**src/rtl/led_pkg.sv**
```systemverilog
// Shared constants and types for the LED output path (blinker and fade/PWM stage).
package led_pkg;

  localparam int unsigned DEF_PWM_BITS = 8;
  // ~1 s full 0..255 ramp at 100 MHz; the blinker uses the same step period.
  localparam int unsigned DEF_STEP_DIV = 390625;

  typedef logic [DEF_PWM_BITS-1:0] led_level_t;

  function automatic int unsigned max_level(input int unsigned bits);
    return (32'd1 << bits) - 32'd1;
  endfunction

  localparam led_level_t MAX_LEVEL = led_level_t'(max_level(DEF_PWM_BITS));

endpackage

```
**src/rtl/led_fade_channel.sv**
```systemverilog
// One LED channel: saturating up/down brightness level and PWM compare.
module led_fade_channel
  import led_pkg::*;
#(
  parameter int unsigned PWM_BITS = DEF_PWM_BITS
) (
  input  logic                clk,
  input  logic                sys_rstn,
  input  logic                i_tick,
  input  logic                i_req,
  input  logic [PWM_BITS-1:0] i_pwm_cnt,
  output logic                o_on
);

  localparam logic [PWM_BITS-1:0] LVL_MAX = PWM_BITS'(max_level(PWM_BITS));

  logic [PWM_BITS-1:0] r_level;
  logic [PWM_BITS-1:0] w_level_next;

  always_comb begin
    w_level_next = r_level;
    if (i_tick) begin
      if (i_req && (r_level != LVL_MAX)) begin
        w_level_next = r_level + PWM_BITS'(1);
      end else if (!i_req && (r_level != '0)) begin
        w_level_next = r_level - PWM_BITS'(1);
      end
    end
  end

  always_ff @(posedge clk or negedge sys_rstn) begin
    if (!sys_rstn) begin
      r_level <= '0;
    end else begin
      r_level <= w_level_next;
    end
  end

  // pwm_cnt never reaches LVL_MAX, so full level gives a constant-on output.
  assign o_on = (r_level > i_pwm_cnt);

endmodule

```
**src/rtl/led_fade_pwm.sv**
```systemverilog
// LED output stage: per-channel linear fade in/out driven as PWM to the pins.
module led_fade_pwm
  import led_pkg::*;
#(
  parameter int unsigned N_LED    = 2,
  parameter int unsigned PWM_BITS = DEF_PWM_BITS,
  parameter int unsigned STEP_DIV = DEF_STEP_DIV
) (
  input  logic             clk,
  input  logic             sys_rstn,
  input  logic [N_LED-1:0] led_req,
  input  logic             enable,
  output logic [N_LED-1:0] led_out
);

  localparam int unsigned PRE_W = (STEP_DIV > 1) ? $clog2(STEP_DIV) : 1;
  localparam logic [PRE_W-1:0] PRE_LAST = PRE_W'(STEP_DIV - 1);
  localparam logic [PWM_BITS-1:0] PWM_LAST = PWM_BITS'(max_level(PWM_BITS) - 1);

  logic [PRE_W-1:0]    r_pre_cnt;
  logic [PRE_W-1:0]    w_pre_next;
  logic                w_step_tick;
  logic [PWM_BITS-1:0] r_pwm_cnt;
  logic [PWM_BITS-1:0] w_pwm_next;
  logic [N_LED-1:0]    w_on;
  logic [N_LED-1:0]    r_led_out;

  assign w_step_tick = (r_pre_cnt == PRE_LAST);

  always_comb begin
    w_pre_next = r_pre_cnt + PRE_W'(1);
    if (w_step_tick) begin
      w_pre_next = '0;
    end
    // Period is MAX_LEVEL cycles so that level k gives exactly k high cycles.
    w_pwm_next = r_pwm_cnt + PWM_BITS'(1);
    if (r_pwm_cnt == PWM_LAST) begin
      w_pwm_next = '0;
    end
  end

  always_ff @(posedge clk or negedge sys_rstn) begin
    if (!sys_rstn) begin
      r_pre_cnt <= '0;
      r_pwm_cnt <= '0;
      r_led_out <= '0;
    end else begin
      r_pre_cnt <= w_pre_next;
      r_pwm_cnt <= w_pwm_next;
      r_led_out <= {N_LED{enable}} & w_on;
    end
  end

  for (genvar g = 0; g < N_LED; g++) begin : g_ch
    led_fade_channel #(
      .PWM_BITS(PWM_BITS)
    ) u_ch (
      .clk      (clk),
      .sys_rstn (sys_rstn),
      .i_tick   (w_step_tick),
      .i_req    (led_req[g]),
      .i_pwm_cnt(r_pwm_cnt),
      .o_on     (w_on[g])
    );
  end

  assign led_out = r_led_out;

endmodule

```
**config.mk**
```make
export PLATFORM = asap7
export DESIGN_NAME = led_fade_pwm
export DESIGN_NICKNAME = d
export VERILOG_FILES = /design/src/rtl/led_pkg.sv /design/src/rtl/led_fade_channel.sv /design/src/rtl/led_fade_pwm.sv
export SDC_FILE = /design/constraint.sdc
export NUM_CORES = 1
export LEC_CHECK = 0
export BUFFER_PORTS_ARGS = -buffer_cell BUFx3_ASAP7_75t_R
export CORE_MARGIN = 1
export CORE_UTILIZATION = 26
export CORNER = BC
export CTS_CLUSTER_SIZE = 16
export DETAILED_ROUTE_END_ITERATION = 10
export PLACE_DENSITY = 0.53
export RECOVER_POWER = 50
export SLEW_MARGIN = 30
export SYNTH_ARGS = -nofsm -noshare
export SYNTH_HDL_FRONTEND = slang
export SYNTH_SLANG_ARGS = --single-unit
```
**constraint.sdc**
```tcl
# times in ps, capacitances in fF
create_clock -name clk -period 390 [get_ports clk]
set_input_delay 58.5 -clock clk [delete_from_list [all_inputs] [get_ports clk]]
set_output_delay 58.5 -clock clk [all_outputs]
set_load 5 [all_outputs]
```
Word-level counts from Yosys, hierarchy flattened
Cells that the tools add are included.
{ "classes": {"n_reduce_logical": 12, "eq_ne": 4, "addsub": 6, "muxes": 6, "bitwise_logic": 1, "n_lt_le_gt_ge": 2} }
{ "ops": {"columns": ["op", "count"], "rows": [
  ["$mux 8", 5],
  ["$add 8x1->8 const B", 3],
  ["$add 19x1->19 const B", 1],
  ["$eq 19x19->1 const B", 1],
  ["$mux 19", 1],
  ["$gt 8x8->1", 2],
  ["$ne 8x8->1 const B", 2],
  ["$reduce_bool 8->1", 2],
  ["$sub 8x1->8 const B", 2],
  ["$eq 8x8->1 const B", 1],
  ["$logic_and 1x1->1", 4],
  ["$reduce_and 2->1", 2],
  ["$reduce_bool 2->1", 2],
  ["$and 2x2->2", 1],
  ["$logic_not 1->1", 2]
]} }
{ "totals": {"register_bits": 45, "out_inout_bits": 2, "input_bits": 5} }

Logic depth before layout (Yosys ltp)
Gate-level depths: netlist (run 1).
{ "logic_depth": {"ltp_word": 4, "depth_mapped": 10} }

Hierarchy
From an unflattened synthesis (run 1), not the netlist that was laid out.
{ "hier_totals": {"cells_unflattened": 267, "hier_area_um2": 40.532} }
{ "modules_own_cells": {"columns": ["module", "cells_each", "instances", "area_each_um2"], "rows": [
  ["led_fade_channel", 72, 2, 10.133],
  ["led_fade_pwm", 123, 1, 20.266]
]} }

Worst setup path after synthesis (run 1)
OpenSTA, ideal clock, no wires.
{ "synth_timing": {"kind": "register -> register", "from": "register g_ch[0].u_ch.r_level[5]", "to": "register g_ch[0].u_ch.r_level[6]", "setup_slack_ps": 147.1, "stages_incl_launch_ff": 10, "t_required_ps": 375.3, "t_arrival_ps": 228.2, "setup_ps": 14.7, "cell_sequence": "DFFASRHQNx1 -> BUFx4f -> OR5x1 -> OA21x2 -> INVx3 -> FAx1 -> INVx1 -> AND5x1 -> OA211x2 -> XNOR2x2"} }
{ "synth_between": {"elab_chain_len": 4} }
{ "synth_lines": {"columns": ["item", "line_no", "text"], "rows": [
  ["start, declared", "led_fade_channel.sv:17", "logic [PWM_BITS-1:0] r_level;"],
  ["start signal, assigned", "led_fade_channel.sv:35", "r_level <= w_level_next;"],
  ["branches (longest 4 deep; another with $sub 8x1->8)", null, null]
]} }
Several ways; the timed one is not identified. The select of a mux whose other input is x is not followed.
A chain may end at the register's enable or synchronous reset.

Final worst setup path (run 1)
{ "layout_timing": {"from": "register g_ch[0].u_ch.r_level[2]", "to": "register g_ch[0].u_ch.r_level[6]"} }
Same word-level chain as after synthesis.

==> impl_results.rst, run 1 <==
.. list-table::
   :header-rows: 1

   * - Metric
     - Value
   * - Status
     - finished clean
   * - Overflow left after global routing
     - 0
   * - Clock edge transition at the registers on the reported setup and hold paths
     - 19 ps
   * - Relative max-transition margin
     - 0.533
   * - DRC Markers
     - 0
   * - Final HPWL DP
     - 491 µm
   * - Maximum capacitance violations
     - 0
   * - H-tree Lvls
     - 2
   * - Layout overhead on the synthesized area
     - 12.0%
   * - Crit path arrival time
     - 299 ps
   * - Final routed wirelength across all metal layers
     - 682 µm
   * - Layout filler cell count
     - 685
   * - Fraction of layout instances using a drive strength above 1
     - 0.287
   * - Kind of end point of the critical path
     - register
   * - Fraction of synthesis flops using an asynchronous set or reset pin
     - 1.00
   * - Least setup slack across all paths after layout
     - 123 ps
   * - Setup Slack @ Placement
     - 126 ps
   * - Cell at the root of the clock tree
     - BUFx4
   * - Number of unique standard cell types used by synthesis
     - 43
   * - Final setup violation count
     - 0
   * - First-pass GRT wire length
     - 1.13 mm
   * - Min cycle time layout
     - 267 ps
   * - Max-slew violation total from the final report
     - 0
   * - Number of clock sinks seen by CTS
     - 45
   * - Static leakage
     - 24.4 nW
   * - Worst hold slack across all endpoints
     - 28.0 ps
   * - Worst-path maximum fanout
     - 10
   * - Maximum number of pins on one net before global-route repair
     - 46
   * - Power after layout
     - 247 µW
   * - Maximum clock path buffer count
     - 2
   * - Initial cell density of the core
     - 0.264
   * - TritonCTS buffer count
     - 5
   * - Top_reg_cell synth
     - DFFASRHQNx1
   * - Register area share after synthesis
     - 0.416
   * - Crit share post-route
     - 0.685
   * - Count of vias placed by the detailed router
     - 2607
   * - Average wire per standard cell
     - 1.62 µm
   * - Ant. Diodes
     - 0
   * - TritonCTS clock tree
     - built
   * - Total instance count after detailed placement
     - 412
   * - Die Y-Extent
     - 14.6 µm
   * - Slew at the pin closest to its max-slew limit
     - 149 ps
   * - Filler-free cell count of the finished design
     - 420
   * - DRC marker count from the first detailed-route iteration
     - 71
   * - Number of synthesis warnings
     - 1
   * - Crit path launch type
     - register
   * - RSZ-0062 raised after global routing
     - no
   * - F_max
     - 3740 MHz
   * - Synth top area cells
     - DFFASRHQNx1 42%, XNOR2x2 7.4%, AND3x1 4.1%, NAND2x1 3.6%, INVx1 3.1%
   * - Fin. Hold Viols
     - 0
   * - Setup repair bufs after CTS
     - 0
   * - Class of the worst hold path
     - primary input to register
   * - Global Route Usage Sum
     - 0.0405
   * - Total of hold buffers inserted after clock tree synthesis
     - 0
   * - Number of ports placed on the die boundary
     - 7
   * - Cell area after synthesis
     - 41.0 µm²
   * - Worst-case clock skew
     - 2.38 ps
   * - Standard-cell rows
     - 46
   * - IR drop worst, VDD
     - 1.64 mV
   * - Flip-flop and latch count after synthesis
     - 45
   * - Dominant cell type by area after synthesis
     - DFFASRHQNx1
   * - Net count, final
     - 334
   * - Flop-to-flop setup slack
     - 123 ps
   * - Critical path required time
     - 422 ps
   * - Pre-antenna DRT Iters
     - 3
   * - Die width
     - 14.6 µm
   * - Avg Vias per Cell
     - 6.21
   * - Gates resized, CTS repair
     - 0
   * - Power density cells
     - 5380 nW/µm²
   * - Port Buffers
     - 6
   * - Clock latency reported for the late side of the worst-skew pair
     - 42 ps
   * - Setup TNS
     - 0 ps
   * - Via count of the first global-routing pass
     - 2444
   * - Die area
     - 212 µm²
   * - Antenna-violating nets left
     - 0
   * - Synthesized netlist cell count
     - 281
   * - Core region area
     - 156 µm²
   * - Average cell area after synthesis
     - 0.146 µm²
   * - Class of the most critical setup path
     - register to register
   * - Final weighted congestion in routability-driven placement
     - 0.519
   * - Proportion of netlist area held by the largest area contributor
     - 0.416
## worst max-delay path, stage by stage (launching register included)
cell and delay (ps):
DFFASRHQNx1 67, OR3x2 40, OA21x2 28, INVx3 10, FAx1 22, INVx1 16, AND5x1 31, OA211x2 20
XNOR2x2 20
## report_power, final
group          internal (mW)  switching (mW)  total (mW)
logic                0.00963          0.0169      0.0265
registers              0.122         0.00268       0.125
clock network         0.0407          0.0549      0.0956
total                  0.173          0.0744       0.247
## synth_stat cells, types with 3 or more instances
cell type / instances
OA211x2: 7
BUFx3: 3
OR5x1: 4
BUFx2: 6
NAND2x1: 17
XNOR2x2: 19
XNOR2x1: 3
AND5x1: 8
OR2x2: 9
OA21x2: 11
XOR2x2: 7
OR4x1: 5
AND4x1: 11
OAI21x1: 7
AND3x1: 19
INVx1: 29
OR3x1: 12
NOR2x1: 9
DFFASRHQNx1: 45
AND2x2: 14
AO21x1: 9
## cells in the final DEF (no fill, tap or decap), types with 2 or more instances in the layout
master / count
AND2x2: 14
AND3x1: 19
AND4x1: 11
AND5x1: 8
AO21x1: 9
BUFx2: 4
BUFx3: 5
BUFx4: 5
DFFASRHQNx1: 45
FAx1: 2
INVx1: 29
MAJx2: 2
NAND2x1: 17
NOR2x1: 9
NOR3x1: 2
OA211x2: 7
OA21x2: 11
OA22x2: 2
OAI21x1: 7
OR2x2: 9
OR3x1: 12
OR4x1: 5
OR5x1: 4
TIEHIx1: 45
XNOR2x1: 3
XNOR2x2: 19
XOR2x2: 7
## layout make-up
cell class | count | area [µm²] | share of cell area
Clock buffer | 8 | 0.729 | 0.0159
Inverter | 31 | 1.43 | 0.0311
Multi-Input combinational cell | 193 | 21.6 | 0.469
Sequential cell | 45 | 17.1 | 0.371
Tap cell | 92 | 2.68 | 0.0584
Tie cell | 45 | 1.97 | 0.0428
Timing Repair Buffer | 6 | 0.510 | 0.0111
## through the flow
| step | utilization | cell area [µm²] |
|---|---|---|
| detailed placement | 0.291 | 45.2 |
| CTS | 0.295 | 46.0 |
| floorplan | - | 43.0 |
| global placement | 0.291 | 45.2 |
| global route | 0.295 | 45.9 |
| finish | 0.295 | 45.9 |
## cells by family (layout without fill, tap and decap cells)
| family | Yosys count | in the layout | share of synthesized area |
|---|---|---|---|
| flip-flops | 45 | 45 | 0.416 |
| AND/OR/NAND/NOR | 116 | 116 | 0.272 |
| XOR/XNOR | 29 | 29 | 0.114 |
| AO/OA/AOI/OAI | 44 | 44 | 0.123 |
| adder cells (fa/ha/maj) | 4 | 4 | 0.0163 |
| buffers and inverters | 42 | 45 | 0.0576 |
| other | 1 | 45 | 0.00107 |
## path summary, 6_finish.rpt
kind | start | to | depth (start not counted)
worst max-delay path | g_ch[0].u_ch.r_level[2] | g_ch[0].u_ch.r_level[6] | 8
worst min-delay path | enable | led_out[1] | 2
worst max register to register | g_ch[0].u_ch.r_level[2] | g_ch[0].u_ch.r_level[6] | 8
worst min register to register | r_pwm_cnt[5] | r_pwm_cnt[5] | 2
max in group asynchronous | sys_rstn | r_pre_cnt[2] | 1
min in group asynchronous | sys_rstn | g_ch[1].u_ch.r_level[7] | 1
## metal layers
metal  up-vias  global-route usage  wire length, µm
M6           0                   0                0
M4           7             0.00901               31
M7           -                   0                0
M2        1515              0.0912              288
M5           0             0.00979               10
M1        1009                   -                -
M3          76              0.0857              351
## flip-flops by register name, indices dropped and copies added, names as in the netlist
name,flops
r_pwm_cnt,8
g_ch.u_ch.r_level,16
r_pre_cnt,19
led_out,2
Note: power is estimated with default switching activity, not from simulation.
==> run 2: changes to the inputs <==
==> constraint.sdc (replaced) <==
# times in ps, capacitances in fF
create_clock -name clk -period 250 [get_ports clk]
set_input_delay 37.5 -clock clk [delete_from_list [all_inputs] [get_ports clk]]
set_output_delay 37.5 -clock clk [all_outputs]
set_load 5 [all_outputs]
==> run 2 against run 1 <==
  * Setup slack worse by 110 ps
  * Non-clock buffer count up 21
  * Sequential share of layout area decreased by 1.4 points
  * Register-to-register slack worse by 110 ps
  * Final cell count increased by 4.8%
  * Design area up 4.1%
  * Highest routed layer unchanged
  * Clock power rose by 66%
  * Largest power group unchanged
==> impl_results.rst, run 2 (synthesis gave the netlist of run 1 again) <==
.. list-table::
   :header-rows: 1

   * - Metric
     - Value
   * - F_max
     - 4170 MHz (was 3740 MHz)
   * - Power density cells
     - 8310 nW/µm² (was 5380 nW/µm²)
   * - Fin. Hold Viols
     - 0 (unchanged)
   * - Highest-count cells in the layout ignoring fill and taps
     - 45 x DFFASRHQNx1, 45 x TIEHIx1, 29 x INVx1, 26 x BUFx3 (was 45 x DFFASRHQNx1, 45 x TIEHIx1, 29 x INVx1, 19 x XNOR2x2, 19 x AND3x1)
   * - Final routed wirelength across all metal layers
     - 685 µm (was 682 µm)
   * - Clk pwr share
     - 0.399 (was 0.387)
   * - Crit share post-route
     - 0.958 (was 0.685)
   * - Die width
     - 14.6 µm (unchanged)
   * - Instance area at placement
     - 47.1 µm² (was 45.2 µm²)
   * - Class of the most critical setup path
     - register to register (unchanged)
   * - Sequential share of power
     - 0.484 (was 0.506)
   * - Final setup violation count
     - 0 (unchanged)
   * - Maximum number of pins on one net before global-route repair
     - 46 (unchanged)
   * - Worst hold slack across all endpoints
     - 5.16 ps (was 28.0 ps)
   * - Cell at the root of the clock tree
     - BUFx4 (unchanged)
   * - Fraction of layout instances using a drive strength above 1
     - 0.328 (was 0.287)
   * - Slew at the pin closest to its max-slew limit
     - 158 ps (was 149 ps)
   * - Crit path launch type
     - register (unchanged)
   * - Final Cell Area
     - 47.8 µm² (was 45.9 µm²)
   * - Overflow left after global routing
     - 0 (unchanged)
   * - Average wire per standard cell
     - 1.56 µm (was 1.62 µm)
   * - Initial cell density of the core
     - 0.264 (unchanged)
   * - Antenna-violating nets left
     - 0 (unchanged)
   * - Number of ports placed on the die boundary
     - 7 (unchanged)
   * - Layout filler cell count
     - 729 (was 685)
   * - Maximum capacitance violations
     - 0 (unchanged)
   * - Switching power
     - 118 µW (was 74.4 µW)
   * - Pre-antenna DRT Iters
     - 3 (unchanged)
   * - Critical path required time
     - 282 ps (was 422 ps)
   * - Relative max-transition margin
     - 0.507 (was 0.533)
   * - RSZ-0062 raised after global routing
     - no (unchanged)
   * - Static leakage
     - 26.7 nW (was 24.4 nW)
   * - Crit path arrival time
     - 272 ps (was 299 ps)
   * - H-tree Lvls
     - 2 (unchanged)
   * - Setup TNS
     - 0 ps (unchanged)
   * - Min cycle time layout
     - 240 ps (was 267 ps)
   * - Clock edge transition at the registers on the reported setup and hold paths
     - 20 ps (was 19 ps)
   * - Maximum clock path buffer count
     - 2 (unchanged)
   * - Layout overhead on the synthesized area
     - 16.5% (was 12.0%)
   * - Worst-case clock skew
     - 3.49 ps (was 2.38 ps)
   * - Net count, final
     - 355 (was 334)
   * - TritonCTS clock tree
     - built (unchanged)
   * - Filler-free cell count of the finished design
     - 440 (was 420)
   * - Ant. Diodes
     - 0 (unchanged)
   * - IR drop worst, VDD
     - 2.43 mV (was 1.64 mV)
   * - Worst Reg-to-Reg Cells
     - 8 (unchanged)
   * - Die area
     - 212 µm² (unchanged)
   * - Kind of end point of the critical path
     - register (unchanged)
   * - Total area of sequential cells
     - 17.1 µm² (unchanged)
   * - Largest registers ranked by flip-flop count
     - r_pre_cnt: 19 flops, g_ch.u_ch.r_level: 16 flops, r_pwm_cnt: 8 flops (unchanged)
   * - Number of stages on the worst hold path
     - 2 (unchanged)
   * - Via count of the first global-routing pass
     - 2512 (was 2444)
   * - Register ranked first by flip-flop count
     - r_pre_cnt (unchanged)
   * - Clock latency reported for the late side of the worst-skew pair
     - 43 ps (was 42 ps)
   * - Number of clock sinks seen by CTS
     - 45 (unchanged)
   * - First-pass GRT wire length
     - 1.16 mm (was 1.13 mm)
   * - Port Buffers
     - 6 (unchanged)
   * - Internal portion of total power
     - 279 µW (was 173 µW)
   * - Logic pwr share
     - 0.117 (was 0.107)
   * - Number of flip-flops in the largest register
     - 19 (unchanged)
   * - Total of hold buffers inserted after clock tree synthesis
     - 0 (unchanged)
   * - Count of vias placed by the detailed router
     - 2720 (was 2607)
   * - Worst-path maximum fanout
     - 5 (was 10)
   * - DRC Markers
     - 0 (unchanged)
   * - Die Y-Extent
     - 14.6 µm (unchanged)
   * - Avg Vias per Cell
     - 6.18 (was 6.21)
   * - Gates resized, CTS repair
     - 0 (unchanged)
   * - Status
     - finished clean (unchanged)
   * - Max-slew violation total from the final report
     - 0 (unchanged)
   * - TritonCTS buffer count
     - 5 (unchanged)
   * - Global Route Usage Sum
     - 0.0410 (was 0.0405)
   * - Total area of multi-input combinational cells
     - 21.6 µm² (unchanged)
   * - Core region area
     - 156 µm² (unchanged)
   * - Total instance count after detailed placement
     - 433 (was 412)
   * - Final HPWL DP
     - 501 µm (was 491 µm)
   * - Final weighted congestion in routability-driven placement
     - 0.550 (was 0.519)
   * - DRC marker count from the first detailed-route iteration
     - 70 (was 71)
   * - Setup repair bufs after CTS
     - 0 (unchanged)
   * - Class of the worst hold path
     - primary input to register (unchanged)
   * - Fraction of power spent switching nets
     - 0.298 (was 0.301)
   * - Standard-cell rows
     - 46 (unchanged)
[run 2: worst paths after layout]
kind	startpoint	end	slack (ps)
min reg2reg	r_pre_cnt[10]	r_pre_cnt[11]	51
max reg2reg	g_ch[0].u_ch.r_level[7]	g_ch[0].u_ch.r_level[6]	10
min	enable	led_out[1]	5
max	g_ch[0].u_ch.r_level[7]	g_ch[0].u_ch.r_level[6]	10
min in group asynchronous	sys_rstn	g_ch[1].u_ch.r_level[6]	19
max in group asynchronous	sys_rstn	r_pre_cnt[9]	194
[run 2: per-stage QoR]
step | power, mW | setup slack [ps] | utilization
3_5_place_dp | 0.244 | 12.8 | 0.302
6_report | 0.397 | 10.4 | 0.307
2_1_floorplan | 0.232 | 7.07 | -
4_1_cts | 0.401 | 11.0 | 0.307
3_3_place_gp | 0.244 | 17.2 | 0.302
5_1_grt | 0.411 | 3.54 | 0.307
[run 2: worst max-delay path, stage by stage (launching register included)]
cell         delay [ps]
DFFASRHQNx1          45
OR5x1                37
OA21x2               25
INVx3                10
FAx1                 22
INVx1                17
AND5x1               31
OA211x2              20
XNOR2x2              20
[run 2: power by group through the flow]
| stage | combinational [mW] | sequential (mW) | clock, mW |
|---|---|---|---|
| final | 0.0465 | 0.192 | 0.159 |
| after global routing | 0.0492 | 0.192 | 0.170 |
| after CTS | 0.0466 | 0.192 | 0.162 |
| after detailed placement | 0.0465 | 0.198 | 0 |
| after global placement | 0.0467 | 0.198 | 0 |
| after floorplan | 0.0349 | 0.197 | 0 |
[run 2: final cells by class]
cell class | instances | share of cell area
Tap cell | 92 | 0.0561
Timing Repair Buffer | 27 | 0.0491
Inverter | 31 | 0.0299
Multi-Input combinational cell | 193 | 0.451
Clock buffer | 7 | 0.0159
Tie cell | 45 | 0.0412
Sequential cell | 45 | 0.357
[run 2: per-layer routing]
layer,track usage,vias up,wire (µm)
M1,-,1052,-
M2,0.0950,1607,298
M3,0.0840,53,349
M4,0.00808,8,25
M5,0.0116,0,12
M6,0,0,0
M7,0,-,0
==> run 3: changes to the inputs <==
--- a/config.mk
+++ b/config.mk
@@ -6,6 +6,7 @@
 export NUM_CORES = 1
 export LEC_CHECK = 0
 export BUFFER_PORTS_ARGS = -buffer_cell BUFx3_ASAP7_75t_R
+export CAP_MARGIN = 20
 export CORE_MARGIN = 1
 export CORE_UTILIZATION = 26
 export CORNER = BC
==> constraint.sdc (replaced) <==
# times in ps, capacitances in fF
create_clock -name clk -period 255 [get_ports clk]
set_input_delay 38.25 -clock clk [delete_from_list [all_inputs] [get_ports clk]]
set_output_delay 38.25 -clock clk [all_outputs]
set_load 5 [all_outputs]
==> run 3 against run 2 <==
  * Combinational power is 2% lower
  * Setup slack improved by 4.7 ps
  * Clock power shrank 6%
  * Via count down 0.51%
  * First-iteration DRC count shrank 50%
  * Flip-flop and latch count unchanged
  * Critical path type unchanged
  * Largest cell class unchanged
==> impl_results.rst, run 3 (synthesis gave the netlist of run 1 again) <==
.. list-table::
   :header-rows: 1

   * - Metric
     - Value
   * - Status
     - finished clean (unchanged)
   * - Fraction of layout instances using a drive strength above 1
     - 0.328 (unchanged)
   * - Sink of the worst hold path
     - led_out[0] (was led_out[1])
   * - Final routed wirelength across all metal layers
     - 686 µm (was 685 µm)
   * - Number of ports placed on the die boundary
     - 7 (unchanged)
   * - Standard-cell rows
     - 46 (unchanged)
   * - GR peak layer
     - M2 (unchanged)
   * - Critical path required time
     - 285 ps (was 282 ps)
   * - Antenna-violating nets left
     - 0 (unchanged)
   * - M2 GRT Util
     - 0.0983 (was 0.0950)
   * - Max-slew violation total from the final report
     - 0 (unchanged)
   * - M4 wirelength from detailed routing
     - 42 µm (was 25 µm)
   * - Total area of sequential cells
     - 17.1 µm² (unchanged)
   * - Final HPWL DP
     - 507 µm (was 501 µm)
   * - Final core utilization
     - 0.307 (about the same)
   * - Worst-path maximum fanout
     - 8 (was 5)
   * - Crit path arrival time
     - 270 ps (was 272 ps)
   * - RSZ-0062 raised after global routing
     - no (unchanged)
   * - Flop-to-flop setup slack
     - 15 ps (was 10 ps)
   * - Die Y-Extent
     - 14.6 µm (unchanged)
   * - Power density cells
     - 8020 nW/µm² (was 8310 nW/µm²)
   * - Worst hold slack across all endpoints
     - 6.97 ps (was 5.16 ps)
   * - Number of stages on the worst hold path
     - 2 (unchanged)
   * - Die area
     - 212 µm² (unchanged)
   * - DRC marker count from the first detailed-route iteration
     - 35 (was 70)
   * - Launch instance of the worst register-to-register path
     - g_ch[1].u_ch.r_level[7] (was g_ch[0].u_ch.r_level[7])
   * - Global Route Usage Sum
     - 0.0424 (was 0.0410)
   * - Worst Reg-to-Reg Cells
     - 8 (unchanged)
   * - DRC Markers
     - 0 (unchanged)
   * - TritonCTS buffer count
     - 5 (unchanged)
   * - Min cycle time layout
     - 240 ps (about the same)
   * - Fin. Hold Viols
     - 0 (unchanged)
   * - Layout overhead on the synthesized area
     - 16.3% (was 16.5%)
   * - Setup Slack @ Placement
     - 19.4 ps (was 12.8 ps)
   * - Overflow left after global routing
     - 0 (unchanged)
   * - Cell at the root of the clock tree
     - BUFx4 (unchanged)
   * - Clock latency reported for the late side of the worst-skew pair
     - 43 ps (about the same)
   * - Crit share post-route
     - 0.941 (was 0.958)
   * - Ant. Diodes
     - 0 (unchanged)
   * - F_max
     - 4170 MHz (about the same)
   * - TritonCTS clock tree
     - built (unchanged)
   * - Least setup slack across all paths after layout
     - 15.1 ps (was 10.4 ps)
   * - Avg Vias per Cell
     - 6.15 (was 6.18)
   * - Total area of multi-input combinational cells
     - 21.6 µm² (unchanged)
   * - Maximum clock path buffer count
     - 2 (unchanged)
   * - Highest-count cells in the layout ignoring fill and taps
     - 45 x DFFASRHQNx1, 45 x TIEHIx1, 29 x INVx1, 25 x BUFx3 (was 45 x DFFASRHQNx1, 45 x TIEHIx1, 29 x INVx1, 26 x BUFx3)
   * - Class of the most critical setup path
     - register to register (unchanged)
   * - Final weighted congestion in routability-driven placement
     - 0.548 (was 0.550)
   * - Endpoint of the lowest-slack register-to-register path
     - g_ch[1].u_ch.r_level[4] (was g_ch[0].u_ch.r_level[6])
   * - Crit path launch type
     - register (unchanged)
   * - Average wire per standard cell
     - 1.56 µm (about the same)
   * - Gates resized, CTS repair
     - 0 (unchanged)
   * - Worst-case clock skew
     - 3.26 ps (was 3.49 ps)
   * - M3 wire len
     - 354 µm (was 349 µm)
   * - Class of the worst hold path
     - primary input to register (unchanged)
   * - Total of hold buffers inserted after clock tree synthesis
     - 0 (unchanged)
   * - IR drop worst, VDD
     - 2.70 mV (was 2.43 mV)
   * - Clock edge transition at the registers on the reported setup and hold paths
     - 21 ps (was 20 ps)
   * - Setup repair bufs after CTS
     - 0 (unchanged)
   * - Number of clock sinks seen by CTS
     - 45 (unchanged)
   * - Largest registers ranked by flip-flop count
     - r_pre_cnt: 19 flops, g_ch.u_ch.r_level: 16 flops, r_pwm_cnt: 8 flops (unchanged)
   * - Port Buffers
     - 6 (unchanged)
   * - Via count of the first global-routing pass
     - 2574 (was 2512)
   * - Setup TNS
     - 0 ps (unchanged)
   * - Count of vias placed by the detailed router
     - 2706 (was 2720)
   * - Relative max-transition margin
     - 0.538 (was 0.507)
   * - H-tree Lvls
     - 2 (unchanged)
   * - Pre-antenna DRT Iters
     - 2 (was 3)
   * - Kind of end point of the critical path
     - register (unchanged)
   * - Maximum number of pins on one net before global-route repair
     - 46 (unchanged)
   * - Initial cell density of the core
     - 0.264 (unchanged)
   * - Maximum capacitance violations
     - 0 (unchanged)
   * - M4 Track Usage GR
     - 0.00995 (was 0.00808)
   * - Die width
     - 14.6 µm (unchanged)
   * - Slew at the pin closest to its max-slew limit
     - 148 ps (was 158 ps)
   * - Static leakage
     - 26.6 nW (was 26.7 nW)
   * - Wire length the detailed router placed on M2
     - 277 µm (was 298 µm)
   * - Power after layout
     - 383 µW (was 397 µW)
   * - Startpoint of the tightest hold check path
     - enable (unchanged)
   * - Number of flip-flops in the largest register
     - 19 (unchanged)
   * - Core region area
     - 156 µm² (unchanged)
   * - Layout filler cell count
     - 717 (was 729)
   * - M3 track utilization from global routing
     - 0.0864 (was 0.0840)
   * - Final setup violation count
     - 0 (unchanged)
   * - Net count, final
     - 354 (was 355)
   * - First-pass GRT wire length
     - 1.20 mm (was 1.16 mm)
   * - Register ranked first by flip-flop count
     - r_pre_cnt (unchanged)
==> run 3: cell types whose count changed in the layout (fill, tap and decap cells not counted) <==
cell   change
INVx4      +2
BUFx3      -1
BUFx8      -1
==> run 3: worst max-delay path, stage by stage, from the launching register on <==
cell	delay (ps)
DFFASRHQNx1	52
OR5x1	36
OA21x2	24
INVx4	11
FAx1	28
OR4x1	32
INVx1	7
OA21x2	16
XNOR2x2	20
==> run 3: report_power, final <==
group          internal [mW]  switching [mW]
registers              0.187         0.00108
clock network         0.0572          0.0916
logic                 0.0166          0.0292
==> run 3: layout make-up <==
cell class | instances | area share
multi-input combinational | 193 | 0.452
timing repair buffer | 26 | 0.0474
tie | 45 | 0.0412
inverter | 31 | 0.0299
sequential | 45 | 0.357
clock buffer | 6 | 0.0122
tap | 92 | 0.0562
clock inverter | 2 | 0.00367
==> run 3: how the worst max path moves through the flow <==
stage / from / to / slack, ps / depth (start not counted)
after global placement: g_ch[0].u_ch.r_level[7] / g_ch[0].u_ch.r_level[6] / 22 / 8
after detailed placement: g_ch[0].u_ch.r_level[7] / g_ch[0].u_ch.r_level[6] / 19 / 8
after global routing: g_ch[1].u_ch.r_level[7] / g_ch[1].u_ch.r_level[4] / 9 / 8
final: g_ch[1].u_ch.r_level[7] / g_ch[1].u_ch.r_level[4] / 15 / 8
after floorplan: g_ch[0].u_ch.r_level[5] / g_ch[0].u_ch.r_level[6] / 12 / 9
after CTS: g_ch[1].u_ch.r_level[7] / g_ch[1].u_ch.r_level[4] / 17 / 8
==> run 3: metrics by stage <==
| step | cells | cell area (µm²) |
|---|---|---|
| floorplan | 325 | 43.0 |
| global placement | 432 | 47.0 |
| detailed placement | 432 | 47.0 |
| CTS | 440 | 47.7 |
| global route | 440 | 47.7 |
| finish | 440 | 47.7 |
==> run 3: routing by layer <==
metal | part of all wire | vias up
M7 | 0 | -
M6 | 0 | 0
M5 | 0.017 | 0
M4 | 0.061 | 8
M3 | 0.52 | 109
M2 | 0.40 | 1541
M1 | - | 1048
